--- config.mk ---
export PLATFORM = ihp-sg13g2
export DESIGN_NAME = truth_table_sweeper
export DESIGN_NICKNAME = d
export VERILOG_FILES = /design/src/rtl/truth_table_sweeper.sv
export SDC_FILE = /design/constraint.sdc
export NUM_CORES = 1
export LEC_CHECK = 0
export CORE_UTILIZATION = 38
export CTS_CLUSTER_DIAMETER = 80
export DETAILED_ROUTE_END_ITERATION = 10
export DONT_BUFFER_PORTS = 1
export PLACE_DENSITY_LB_ADDON = 0.2
export REMOVE_ABC_BUFFERS = 1
export SYNTH_ARGS = -nofsm -noshare
export SYNTH_HDL_FRONTEND = slang
export SYNTH_SLANG_ARGS = --single-unit
--- constraint.sdc ---
create_clock -name clk -period 2.5 [get_ports clk]
set_input_delay 0.375 -clock clk [delete_from_list [all_inputs] [get_ports clk]]
set_output_delay 0.375 -clock clk [all_outputs]
set_load 0.005 [all_outputs]
--- src/rtl/truth_table_sweeper.sv ---
// Exhaustive 4-input truth-table sweeper: drives all 16 vectors onto {d,c,b,a},
// samples f_in after a settle delay, and scores the captured table against EXPECTED.
module truth_table_sweeper #(
  parameter int unsigned SETTLE_CYCLES = 1,
  parameter logic [15:0] EXPECTED      = 16'h77FF
) (
  input  logic        clk,
  input  logic        rst_n,
  input  logic        start,
  input  logic        abort,
  input  logic        f_in,
  output logic        a,
  output logic        b,
  output logic        c,
  output logic        d,
  output logic        busy,
  output logic        done,
  output logic [15:0] table_out,
  output logic        pass,
  output logic [4:0]  err_count,
  output logic [3:0]  first_fail_idx
);

  typedef enum logic [1:0] {IDLE, SETTLE, SAMPLE, DONE} state_e;

  localparam logic [3:0] SETTLE_LAST = 4'(SETTLE_CYCLES - 1);

  state_e      state_q;
  logic [3:0]  idx_q;
  logic [3:0]  cnt_q;
  logic [3:0]  vec_q;
  logic        busy_q;
  logic        done_q;
  logic [15:0] table_q;
  logic        pass_q;
  logic [4:0]  err_q;
  logic [3:0]  ffi_q;

  // Working copy of the sweep in progress; results only publish on DONE entry.
  logic [15:0] shadow_q, shadow_d;
  logic [4:0]  tally_q, tally_d;
  logic [3:0]  first_q, first_d;
  logic        mismatch;

  // NOTE: every always_comb output gets a default first so no latch is inferred.
  always_comb begin
    mismatch = (f_in != EXPECTED[idx_q]);
    shadow_d = shadow_q;
    shadow_d[idx_q] = f_in;
    tally_d  = tally_q + {4'd0, mismatch};
    first_d  = (mismatch && (tally_q == 5'd0)) ? idx_q : first_q;
  end

  // NOTE: sequential state uses non-blocking assignments only, so every register
  // sees the pre-edge values of its neighbours regardless of statement order.
  always_ff @(posedge clk) begin
    if (!rst_n) begin
      // NOTE: the shadow table is deliberately left out of reset; it is cleared
      // whenever a sweep is accepted and is never observable before that.
      state_q <= IDLE;
      idx_q   <= '0;
      cnt_q   <= '0;
      vec_q   <= '0;
      busy_q  <= 1'b0;
      done_q  <= 1'b0;
      table_q <= '0;
      pass_q  <= 1'b0;
      err_q   <= '0;
      ffi_q   <= '0;
      tally_q <= '0;
      first_q <= '0;
    end else begin
      done_q <= 1'b0;
      unique case (state_q)
        IDLE: begin
          if (start && !abort) begin
            state_q  <= SETTLE;
            idx_q    <= '0;
            cnt_q    <= '0;
            vec_q    <= '0;
            busy_q   <= 1'b1;
            shadow_q <= '0;
            tally_q  <= '0;
            first_q  <= '0;
          end
        end

        SETTLE: begin
          if (abort) begin
            state_q <= IDLE;
            busy_q  <= 1'b0;
            vec_q   <= '0;
          end else if (cnt_q == SETTLE_LAST) begin
            state_q <= SAMPLE;
          end else begin
            cnt_q <= cnt_q + 4'd1;
          end
        end

        SAMPLE: begin
          if (abort) begin
            state_q <= IDLE;
            busy_q  <= 1'b0;
            vec_q   <= '0;
          end else begin
            shadow_q <= shadow_d;
            tally_q  <= tally_d;
            first_q  <= first_d;
            if (idx_q == 4'd15) begin
              // Final sample folds straight into the published results.
              state_q <= DONE;
              busy_q  <= 1'b0;
              done_q  <= 1'b1;
              vec_q   <= '0;
              table_q <= shadow_d;
              err_q   <= tally_d;
              ffi_q   <= first_d;
              pass_q  <= (tally_d == 5'd0);
            end else begin
              state_q <= SETTLE;
              idx_q   <= idx_q + 4'd1;
              vec_q   <= idx_q + 4'd1;
              cnt_q   <= '0;
            end
          end
        end

        DONE: begin
          state_q <= IDLE;
        end

        default: state_q <= IDLE;
      endcase
    end
  end

  assign {d, c, b, a}   = vec_q;
  assign busy           = busy_q;
  assign done           = done_q;
  assign table_out      = table_q;
  assign pass           = pass_q;
  assign err_count      = err_q;
  assign first_fail_idx = ffi_q;

endmodule

==> results of run 1 <==
## through the flow
step	total power (uW)	std cells	area, sq um	utilization (%)	setup WS (ns)
2_1_floorplan	1505	461	6955	-	0.7111
4_1_cts	2345	515	7591	44.43	0.9176
3_3_place_gp	1516	485	7129	41.72	1.022
5_1_grt	2406	515	7591	44.43	0.7856
3_5_place_dp	1517	485	7129	41.72	0.9400
6_report	2320	515	7591	44.43	0.8999
## layer usage
metal | GRT usage, % | routed length [um] | vias to the layer above
Metal2 | 14.47 | 6205 | 1408
Metal4 | 0.06424 | 150 | 0
Metal5 | 0 | 0 | -
Metal1 | - | - | 1624
Metal3 | 10.85 | 5943 | 40
## final cells by class
class,count,area (sq um),area share (%)
Inverter,31,168.7,2.223
Clock inverter,13,70.76,0.9321
Timing Repair Buffer,24,174.2,2.294
Sequential cell,67,3282,43.24
Tie cell,67,486.3,6.405
Multi-Input combinational cell,296,3017,39.75
Clock buffer,17,391.9,5.163
## worst max-delay path: cells and delay by family (launching register included)
family,cells,cell delay (ns)
and+or+nand+nor,4,0.77
buffers and inverters,2,0.45
DFF,1,0.25
## state kept, by name, indices dropped and copies added (netlist names), named ones only
register and flops:
state_q 2, err_count 5, table_out 16, shadow_q 15
done 1, tally_q 5, first_fail_idx 4, idx_q 4
cnt_q 4, pass 1, busy 1, vec_q 4
first_q 4
## worst max-delay path by stage
stage,start,end,slack (ns)
final,state_q[1],table_out[10],0.90
after global routing,state_q[1],table_out[8],0.79
after CTS,state_q[1],table_out[10],0.92
after detailed placement,state_q[1],table_out[10],0.94
after global placement,state_q[1],table_out[6],1.02
after floorplan,state_q[1],err_count[0],0.71
## where the power goes
group / switching [uW] / total [uW] / internal, uW
logic: 38.4 / 50.2 / 11.7
registers: 2.10 / 1450 / 1450
clock network: 318 / 816 / 497
total: 359 / 2320 / 1960
## synth_stat cells, drive strengths merged
library cell,number
or2,5
nand2b,6
nor2b,11
a21o,5
nand2,30
nor4,7
mux2,4
buf,27
a22oi,2
a21oi,48
or4,2
nor2,33
and2,5
and4,2
nand4,8
nand3,19
xor2,4
o21ai,50
and3,12
xnor2,4
a221oi,7
dfrbpq,67
nor3,32
inv,31
tiehi,1
## kinds of logic (layout without fill, tap and decap cells)
| family | Yosys count | count (layout) | share of synthesized area [%] |
|---|---|---|---|
| other cells | 1 | 67 | 0.1074 |
| simple gates | 172 | 172 | 25.13 |
| buf+inv | 58 | 85 | 6.660 |
| xor+xnor | 8 | 8 | 1.719 |
| mux | 4 | 4 | 1.074 |
| compound gates | 112 | 112 | 16.73 |
| flops | 67 | 67 | 48.58 |
==> metrics.txt, run 1 <==
# TYPE chip_impl_metric gauge
chip_impl_info{name="status",value="finished with violations"} 1
chip_impl_info{name="failed_checks",value="fanout limit"} 1
chip_impl_metric{name="synth.yosys.seq_area_share",unit="%"} 48.58
chip_impl_metric{name="avgRoutedWirePerCell",unit="um"} 23.88
chip_impl_info{name="rsz0062_at_grt",value="false"} 1
chip_impl_metric{name="finish.net_count",unit=""} 509
chip_impl_info{name="tritoncts",value="done"} 1
chip_impl_metric{name="grt_max_degree",unit=""} 30
chip_impl_metric{name="worst_setup_hold_path_clk_slew",unit="ns"} 0.03
chip_impl_info{name="synth.largest_area_cell",value="dfrbpq_1"} 1
chip_impl_metric{name="rrSetupSlack",unit="ns"} 0.90
chip_impl_metric{name="post_synthesis_sequential_element_count",unit=""} 67
chip_impl_metric{name="timing.setup.tns",unit="ns"} 0
chip_impl_metric{name="skew",unit="ns"} 0.002915
chip_impl_metric{name="flow.area_growth_from_synthesis",unit="%"} 12.35
chip_impl_metric{name="finalWeightedCongestion",unit=""} 0.4610
chip_impl_metric{name="postSynthCellCount",unit=""} 422
chip_impl_metric{name="maxClockFrequency",unit="MHz"} 625.0
chip_impl_metric{name="fill_cells",unit=""} 1066
chip_impl_metric{name="die-area",unit="sq mm"} 0.02834
chip_impl_info{name="critPathCaptureType",value="flop"} 1
chip_impl_metric{name="totalWireLength",unit="um"} 12300
chip_impl_info{name="endpoint_worst_hold",value="cnt_q[0]"} 1
chip_impl_metric{name="floorplan.die.width",unit="um"} 168.3
chip_impl_metric{name="cts-htree-levels",unit=""} 4
chip_impl_metric{name="ir_worst_vdd",unit="mV"} 6.469
chip_impl_metric{name="post_cts_sizing_count",unit=""} 0
chip_impl_metric{name="timing.critical_path.fanout_max",unit=""} 8
chip_impl_metric{name="crit_arrival",unit="ns"} 1.81
chip_impl_metric{name="detailedPlacementHpwl",unit="um"} 9127
chip_impl_metric{name="starting_density_of_the_core",unit="%"} 39.54
chip_impl_metric{name="design.core.area",unit="sq mm"} 0.01709
chip_impl_metric{name="cellLeakagePower",unit="uW"} 0.6166
chip_impl_metric{name="cts_num_sinks",unit=""} 67
chip_impl_metric{name="timing.slew.headroom",unit="%"} 81.44
chip_impl_metric{name="crit_required",unit="ns"} 2.71
chip_impl_metric{name="via_count",unit=""} 3072
chip_impl_metric{name="cap_violations",unit=""} 0
chip_impl_metric{name="tapcell.inserted",unit=""} 0
chip_impl_metric{name="hold_ws",unit="ns"} 0.1334
chip_impl_metric{name="i_o_pin_cnt",unit=""} 37
chip_impl_info{name="worst-setup-path-type",value="flop to flop"} 1
chip_impl_info{name="worst_hold_path_type",value="input pin to flop"} 1
chip_impl_info{name="reg2reg_to",value="table_out[10]"} 1
chip_impl_metric{name="final_hold_viol_count",unit=""} 0
chip_impl_info{name="cts.root.buffer_cell",value="buf_4"} 1
chip_impl_metric{name="ant_nets",unit=""} 0
chip_impl_metric{name="syn-mean-instance-area",unit="sq um"} 16.01
chip_impl_metric{name="tightestPinTransition",unit="ns"} 0.4654
chip_impl_metric{name="synth_top_cell_area_share",unit="%"} 48.58
chip_impl_metric{name="via_count_of_the_first_global_routing_pass",unit=""} 3256
chip_impl_info{name="most_area_consuming_cells_after_synthesis",value="dfrbpq_1, o21ai_1, a21oi_1"} 1
chip_impl_info{name="cp_cell_sequence",value="nand2b_1, nor3_2, buf_1, buf_1, nor2_2, nor3_2"} 1
chip_impl_metric{name="min_period_over_period",unit="%"} 64.01
chip_impl_metric{name="syn_area",unit="sq mm"} 0.006757
chip_impl_metric{name="grt_pass1_wl",unit="um"} 20190
chip_impl_metric{name="postCtsSetupBuffers",unit=""} 0
chip_impl_metric{name="tritoncts.num_buffers",unit=""} 17
chip_impl_metric{name="cts_hold_repair.buffers",unit=""} 0
chip_impl_metric{name="timing.hold.worst_path_depth",unit=""} 2
chip_impl_metric{name="ff2ff_path_depth",unit=""} 6
chip_impl_metric{name="place.port_buffers",unit=""} 0
chip_impl_info{name="layout_common_cells",value="dfrbpq_1, tiehi, o21ai_1, inv_1, a21oi_1"} 1
chip_impl_info{name="startpoint_type",value="flop"} 1
chip_impl_metric{name="worst_path_largest_cell_delay",unit="ns"} 0.32
chip_impl_metric{name="layout-drive-gt1-share",unit="%"} 10.68
chip_impl_info{name="cpMaxStageDelayCell",value="nor3_2"} 1
chip_impl_metric{name="globalRouteOverflowTotal",unit=""} 0
chip_impl_metric{name="std_cell_rows",unit=""} 34
chip_impl_metric{name="power.density_cell_area",unit="mW/mm^2"} 305.5
chip_impl_metric{name="drc",unit=""} 0
chip_impl_metric{name="synth.distinct_cells",unit=""} 33
chip_impl_metric{name="grt_util_all_layers",unit="%"} 6.257
chip_impl_metric{name="total_inserted_antenna_cells",unit=""} 0
chip_impl_metric{name="post-route-min-period",unit="ns"} 1.600
chip_impl_metric{name="fanout_violations",unit=""} 1
chip_impl_metric{name="antenna_found_initial",unit=""} 0
chip_impl_info{name="rr_startpoint",value="state_q[1]"} 1
chip_impl_metric{name="insertion_delay",unit="ns"} 0.33
chip_impl_metric{name="drt-pass1-iter-count",unit=""} 4
chip_impl_metric{name="yosysWarnings",unit=""} 1
chip_impl_metric{name="cts_buffer_depth",unit=""} 2
chip_impl_metric{name="floorplan.die.height",unit="um"} 168.3
chip_impl_info{name="hp-start",value="rst_n"} 1
chip_impl_metric{name="setup_viol",unit=""} 0
chip_impl_metric{name="vias_per_cell",unit=""} 5.965
chip_impl_metric{name="slew_limit_fails",unit=""} 0
chip_impl_metric{name="drt_iter0_markers",unit=""} 213
No activity file was read; power rests on OpenSTA's default activity.
==> run 2, diff against run 1 <==
==> constraint.sdc (replaced) <==
create_clock -name clk -period 1.3 [get_ports clk]
set_input_delay 0.195 -clock clk [delete_from_list [all_inputs] [get_ports clk]]
set_output_delay 0.195 -clock clk [all_outputs]
set_load 0.005 [all_outputs]
==> run 2 against run 1 <==
Net effect: the flow still finishes with violations (fanout limit); routed wire length up 2.3%; critical path depth unchanged; register-to-register slack worse by 0.83 ns; die area unchanged; largest cell class unchanged.
==> metrics.txt, run 2 (same netlist as run 1, synthesis figures left out) <==
# TYPE chip_impl_metric gauge
chip_impl_metric{name="slew_limit_fails",unit=""} 0
chip_impl_metric{name="cellLeakagePower",unit="uW"} 0.6043
chip_impl_metric{name="globalRouteOverflowTotal",unit=""} 0
chip_impl_metric{name="largest_register_ffs",unit=""} 16
chip_impl_metric{name="die-area",unit="sq mm"} 0.02834
chip_impl_metric{name="switching_share",unit="%"} 15.53
chip_impl_metric{name="fanout_violations",unit=""} 1
chip_impl_metric{name="hold_ws",unit="ns"} 0.03983
chip_impl_metric{name="antenna_found_initial",unit=""} 0
chip_impl_metric{name="drt-pass1-iter-count",unit=""} 4
chip_impl_metric{name="design.core.area",unit="sq mm"} 0.01709
chip_impl_info{name="crit_end",value="table_out[12]"} 1
chip_impl_metric{name="drt_iter0_markers",unit=""} 154
chip_impl_info{name="rr_startpoint",value="idx_q[2]"} 1
chip_impl_metric{name="cap_violations",unit=""} 0
chip_impl_metric{name="cts_num_sinks",unit=""} 67
chip_impl_metric{name="via_count",unit=""} 3156
chip_impl_metric{name="skew",unit="ns"} 0.01492
chip_impl_info{name="tritoncts",value="done"} 1
chip_impl_info{name="status",value="finished with violations"} 1
chip_impl_metric{name="timing.hold.worst_path_depth",unit=""} 3
chip_impl_metric{name="tapcell.inserted",unit=""} 0
chip_impl_metric{name="power.total",unit="uW"} 4474
chip_impl_metric{name="final-instance-count-excl-fill",unit=""} 536
chip_impl_info{name="worst-setup-path-type",value="flop to flop"} 1
chip_impl_metric{name="ant_nets",unit=""} 0
chip_impl_metric{name="grt_max_degree",unit=""} 25
chip_impl_info{name="worst_hold_path_type",value="input pin to flop"} 1
chip_impl_metric{name="i_o_pin_cnt",unit=""} 37
chip_impl_metric{name="floorplan.die.width",unit="um"} 168.3
chip_impl_metric{name="std_cell_rows",unit=""} 34
chip_impl_metric{name="sequentialPowerShare",unit="%"} 62.4
chip_impl_metric{name="detailedPlacementHpwl",unit="um"} 9008
chip_impl_metric{name="min_period_over_period",unit="%"} 94.39
chip_impl_metric{name="total_inserted_antenna_cells",unit=""} 0
chip_impl_metric{name="finalWeightedCongestion",unit=""} 0.4740
chip_impl_info{name="startpoint_type",value="flop"} 1
chip_impl_metric{name="rrSetupSlack",unit="ns"} 0.07
chip_impl_metric{name="pwr-share-clk",unit="%"} 34.9
chip_impl_metric{name="layout-drive-gt1-share",unit="%"} 12.87
chip_impl_info{name="cp-startpoint",value="idx_q[2]"} 1
chip_impl_metric{name="finish.net_count",unit=""} 530
chip_impl_metric{name="tritoncts.num_buffers",unit=""} 17
chip_impl_metric{name="fill_cells",unit=""} 1044
chip_impl_metric{name="floorplan.die.height",unit="um"} 168.3
chip_impl_metric{name="flow.area_growth_from_synthesis",unit="%"} 16.22
chip_impl_metric{name="grt_util_all_layers",unit="%"} 6.212
chip_impl_metric{name="timing.slew.headroom",unit="%"} 87.61
chip_impl_metric{name="intPower",unit="uW"} 3779
chip_impl_metric{name="p_switching",unit="uW"} 694.8
chip_impl_metric{name="grt_pass1_wl",unit="um"} 19790
chip_impl_metric{name="vias_per_cell",unit=""} 5.888
chip_impl_metric{name="starting_density_of_the_core",unit="%"} 39.54
chip_impl_info{name="cts.root.buffer_cell",value="buf_4"} 1
chip_impl_info{name="failed_checks",value="fanout limit"} 1
chip_impl_info{name="critPathCaptureType",value="flop"} 1
chip_impl_metric{name="crit_required",unit="ns"} 1.51
chip_impl_metric{name="maxClockFrequency",unit="MHz"} 814.9
chip_impl_metric{name="via_count_of_the_first_global_routing_pass",unit=""} 3166
chip_impl_info{name="reg2reg_to",value="table_out[12]"} 1
chip_impl_metric{name="power.share.combinational",unit="%"} 2.7
chip_impl_metric{name="tightestPinTransition",unit="ns"} 0.3106
chip_impl_metric{name="post-route-min-period",unit="ns"} 1.227
chip_impl_metric{name="cts_buffer_depth",unit=""} 2
chip_impl_metric{name="numPlacedInstances",unit=""} 497
chip_impl_metric{name="ff2ff_path_depth",unit=""} 6
chip_impl_metric{name="insertion_delay",unit="ns"} 0.34
chip_impl_info{name="hp-start",value="abort"} 1
chip_impl_metric{name="drc",unit=""} 0
chip_impl_metric{name="ir_worst_vdd",unit="mV"} 7.952
chip_impl_metric{name="power.density_cell_area",unit="mW/mm^2"} 569.8
chip_impl_metric{name="setup_viol",unit=""} 0
chip_impl_metric{name="avgRoutedWirePerCell",unit="um"} 23.48
chip_impl_metric{name="timing.critical_path.fanout_max",unit=""} 8
chip_impl_metric{name="place.port_buffers",unit=""} 0
chip_impl_metric{name="cts-htree-levels",unit=""} 4
chip_impl_metric{name="crit_arrival",unit="ns"} 1.44
chip_impl_info{name="layout_common_cells",value="dfrbpq_1, tiehi, o21ai_1, inv_1, a21oi_1"} 1
chip_impl_metric{name="final_hold_viol_count",unit=""} 0
chip_impl_metric{name="totalWireLength",unit="um"} 12590
chip_impl_metric{name="worst_setup_hold_path_clk_slew",unit="ns"} 0.04
==> run 2: changes by cell type in the layout (fill, tap and decap cells not counted), moves of 2 or more <==
cell	change
buf_1	+9
buf_4	+2
nor3_1	-3
dlygate4sd3_1	+4
nor3_2	+3
buf_2	+5
==> run 2: area by class of cell <==
cell class	instances	area (sq um)	share of cell area, %
clock buffers	17	391.9	4.991
clock inverters	13	70.76	0.9011
inverters	31	168.7	2.149
multi-input cells	296	3050	38.84
flip-flops and latches	67	3282	41.80
tie cells	67	486.3	6.192
repair buffers	45	402.8	5.129
==> run 2: critical path, cell delays in order, from the launching register on <==
cell,delay (ns)
dfrbpq_1,0.26
and4_2,0.26
nand3_1,0.14
buf_4,0.14
buf_4,0.11
nor3_1,0.15
nor3_2,0.05
==> run 2: power by group through the flow <==
stage | Clock, uW | Combinational (uW) | Sequential (uW)
after floorplan | 0 | 70.9 | 2820
after global routing | 1710 | 136 | 2790
after global placement | 0 | 94.3 | 2820
after CTS | 1610 | 113 | 2790
after detailed placement | 0 | 95.4 | 2820
final | 1560 | 119 | 2790
==> run 2: through the flow <==
stage	area, sq um	TNS (ns)	util (%)	setup WS (ns)
CTS	7784	0	45.55	0.002234
detailed placement	7254	-0.002233	42.45	-0.002233
floorplan	6955	-11.33	-	-0.4889
finish	7853	0	45.95	0.07293
global route	7853	-0.1116	45.95	-0.03039
global placement	7254	0	42.45	0.02239
==> run 2: worst min path at each step <==
stage,slack (ns),end
after floorplan,0.26,shadow_q[1]
after global placement,0.27,shadow_q[2]
after detailed placement,0.28,first_fail_idx[0]
after CTS,0.03,cnt_q[3]
after global routing,0.01,cnt_q[3]
final,0.04,cnt_q[3]
==> run 2: repair_timing <==
action                     in CTS  in global routing
hold buffers                    4                  0
hold endpoints to repair       24                  0
pin swaps                       0                  1
setup buffers                   0                  1
gates resized for setup         1                  6
setup endpoints to repair       2                 14
==> run 2: layer usage <==
layer / vias up / wire length (um) / global-route usage, %
Metal4: 0 / 326 / 0.1285
Metal2: 1419 / 6208 / 14.49
Metal5: - / 0 / 0
Metal1: 1675 / - / -
Metal3: 62 / 6052 / 10.63
==> run 3, diff against run 2 <==
--- a/config.mk
+++ b/config.mk
@@ -9,6 +9,7 @@
 export CTS_CLUSTER_DIAMETER = 80
 export DETAILED_ROUTE_END_ITERATION = 10
 export DONT_BUFFER_PORTS = 1
+export MAX_ROUTING_LAYER = Metal4
 export PLACE_DENSITY_LB_ADDON = 0.2
 export REMOVE_ABC_BUFFERS = 1
 export SYNTH_ARGS = -nofsm -noshare
==> constraint.sdc (replaced) <==
create_clock -name clk -period 1.1 [get_ports clk]
set_input_delay 0.165 -clock clk [delete_from_list [all_inputs] [get_ports clk]]
set_output_delay 0.165 -clock clk [all_outputs]
set_load 0.005 [all_outputs]
==> run 3 against run 2 <==
Net effect: the run still ends with fanout limit unresolved; first-iteration DRC count is 0.65% lower; largest power group unchanged; largest cell class unchanged; clock power increased by 19%; core utilization rose by 3.2 points; critical endpoint is now tally_q[2]; fmax up 16%; combinational power is 25% higher; cell count rose by 7.1%; hold slack worse by 0.025 ns; non-clock buffer count increased by 38; register-to-register slack got worse by 0.03 ns.
==> metrics.txt, run 3 (same netlist as run 1, synthesis figures left out) <==
# TYPE chip_impl_metric gauge
chip_impl_metric{name="setup_viol",unit=""} 0
chip_impl_info{name="tritoncts",value="done"} 1
chip_impl_metric{name="floorplan.die.height",unit="um"} 168.3
chip_impl_metric{name="crit_required",unit="ns"} 1.31
chip_impl_info{name="worst-setup-path-type",value="flop to flop"} 1
chip_impl_metric{name="avgRoutedWirePerCell",unit="um"} 23.11
chip_impl_metric{name="crit_arrival",unit="ns"} 1.27
chip_impl_metric{name="starting_density_of_the_core",unit="%"} 39.54
chip_impl_metric{name="power.density_cell_area",unit="mW/mm^2"} 632.8
chip_impl_info{name="startpoint_type",value="flop"} 1
chip_impl_metric{name="skew",unit="ns"} 0.004362
chip_impl_info{name="final_common_cell",value="tiehi"} 1
chip_impl_info{name="critPathCaptureType",value="flop"} 1
chip_impl_metric{name="die-area",unit="sq mm"} 0.02834
chip_impl_metric{name="hold_ws",unit="ns"} 0.01469
chip_impl_metric{name="numPlacedInstances",unit=""} 530
chip_impl_metric{name="flow.area_growth_from_synthesis",unit="%"} 24.33
chip_impl_metric{name="timing.slew.headroom",unit="%"} 77.03
chip_impl_metric{name="cap_violations",unit=""} 0
chip_impl_metric{name="grt_pass1_wl",unit="um"} 20800
chip_impl_metric{name="maxClockFrequency",unit="MHz"} 948.4
chip_impl_metric{name="ir_worst_vdd",unit="mV"} 5.915
chip_impl_metric{name="postLayoutSetupSlackWorst",unit="ns"} 0.04565
chip_impl_metric{name="place_ws",unit="ns"} -0.05185
chip_impl_info{name="cts.root.buffer_cell",value="buf_4"} 1
chip_impl_metric{name="layout.core_utilization",unit="%"} 49.16
chip_impl_metric{name="std_cell_rows",unit=""} 34
chip_impl_info{name="failed_checks",value="fanout limit"} 1
chip_impl_metric{name="design.core.area",unit="sq mm"} 0.01709
chip_impl_metric{name="tapcell.inserted",unit=""} 0
chip_impl_metric{name="vias_per_cell",unit=""} 5.676
chip_impl_info{name="worst_hold_path_type",value="input pin to flop"} 1
chip_impl_metric{name="i_o_pin_cnt",unit=""} 37
chip_impl_metric{name="layout-drive-gt1-share",unit="%"} 19.86
chip_impl_metric{name="drc",unit=""} 0
chip_impl_metric{name="power.total",unit="uW"} 5316
chip_impl_metric{name="final_hold_viol_count",unit=""} 0
chip_impl_metric{name="worst_setup_hold_path_clk_slew",unit="ns"} 0.03
chip_impl_metric{name="ant_nets",unit=""} 0
chip_impl_metric{name="cellLeakagePower",unit="uW"} 0.5794
chip_impl_metric{name="floorplan.die.width",unit="um"} 168.3
chip_impl_metric{name="via_count_of_the_first_global_routing_pass",unit=""} 3322
chip_impl_metric{name="tritoncts.num_buffers",unit=""} 17
chip_impl_metric{name="cts_buffer_depth",unit=""} 2
chip_impl_metric{name="globalRouteOverflowTotal",unit=""} 0
chip_impl_metric{name="slew_limit_fails",unit=""} 0
chip_impl_metric{name="grt_util_all_layers",unit="%"} 9.023
chip_impl_metric{name="drt_iter0_markers",unit=""} 153
chip_impl_info{name="layout_common_cells",value="tiehi, dfrbpq_1, o21ai_1, buf_1, inv_1"} 1
chip_impl_metric{name="totalWireLength",unit="um"} 13270
chip_impl_metric{name="drt-pass1-iter-count",unit=""} 4
chip_impl_metric{name="cts-htree-levels",unit=""} 4
chip_impl_metric{name="min_period_over_period",unit="%"} 95.85
chip_impl_metric{name="finalWeightedCongestion",unit=""} 0.5697
chip_impl_metric{name="finish.net_count",unit=""} 568
chip_impl_info{name="rsz0062_at_grt",value="true"} 1
chip_impl_metric{name="cts_num_sinks",unit=""} 67
chip_impl_metric{name="total_inserted_antenna_cells",unit=""} 0
chip_impl_metric{name="place.port_buffers",unit=""} 0
chip_impl_info{name="status",value="finished with violations"} 1
chip_impl_metric{name="antenna_found_initial",unit=""} 0
chip_impl_metric{name="fanout_violations",unit=""} 2
chip_impl_metric{name="via_count",unit=""} 3258
chip_impl_metric{name="tightestPinTransition",unit="ns"} 0.5759
chip_impl_metric{name="post-route-min-period",unit="ns"} 1.054
chip_impl_metric{name="insertion_delay",unit="ns"} 0.34
chip_impl_metric{name="detailedPlacementHpwl",unit="um"} 9539
chip_impl_metric{name="largest_register_ffs",unit=""} 16
chip_impl_metric{name="final-instance-count-excl-fill",unit=""} 574
chip_impl_metric{name="grt_max_degree",unit=""} 30
chip_impl_metric{name="timing.critical_path.fanout_max",unit=""} 4
## run 3: repair_timing
item / in CTS / in global routing
setup buffers: 3 / 7
resized for setup: 9 / 32
hold buffers: 3 / 1
pin swaps: 3 / 17
endpoints found under the setup margin: 37 / 61
endpoints found under the hold margin: 25 / 21
## run 3: path summary, 6_finish.rpt
kind         slack, ns  cells after the start           endpoint        from
max               0.05                      6         tally_q[2]  state_q[1]
min               0.01                      3           idx_q[3]       abort
max reg2reg       0.05                      6         tally_q[2]  state_q[1]
min reg2reg       0.29                      2  first_fail_idx[2]  first_q[2]
## run 3: report_power, final
part,total (uW),switching [uW],internal (uW)
combinational,149,105,44.4
sequential,3300,4.16,3300
clock,1860,733,1130
total,5320,842,4470
## run 3: critical path, stage by stage, from the launching register on
cell and delay (ns):
dfrbpq_1 0.22, nor2b_1 0.15, buf_1 0.14, nand2_1 0.09, buf_1 0.11, or4_1 0.17, nand3_1 0.05
## run 3: cell type report
cell class,instances,area (sq um)
Timing Repair Buffer,83,831.0
Clock inverter,13,70.76
Inverter,31,168.7
Sequential cell,67,3291
Tie cell,67,486.3
Clock buffer,17,391.9
Multi-Input combinational cell,296,3161
Fill cell,1031,8687
## run 3: stage by stage
| step | instance area, sq um | TNS, ns |
|---|---|---|
| 2_1_floorplan | 6955 | -20.17 |
| 3_3_place_gp | 7599 | -0.4759 |
| 3_5_place_dp | 7599 | -0.5416 |
| 4_1_cts | 8196 | -0.005809 |
| 5_1_grt | 8401 | -0.2547 |
| 6_report | 8401 | 0 |
## run 3: layer usage
layer / GRT usage, % / up-vias / wire (um)
Metal1: - / 1745 / -
Metal5: - / - / 0
Metal2: 15.82 / 1425 / 6633
Metal3: 10.73 / 88 / 6189
Metal4: 0 / 0 / 443
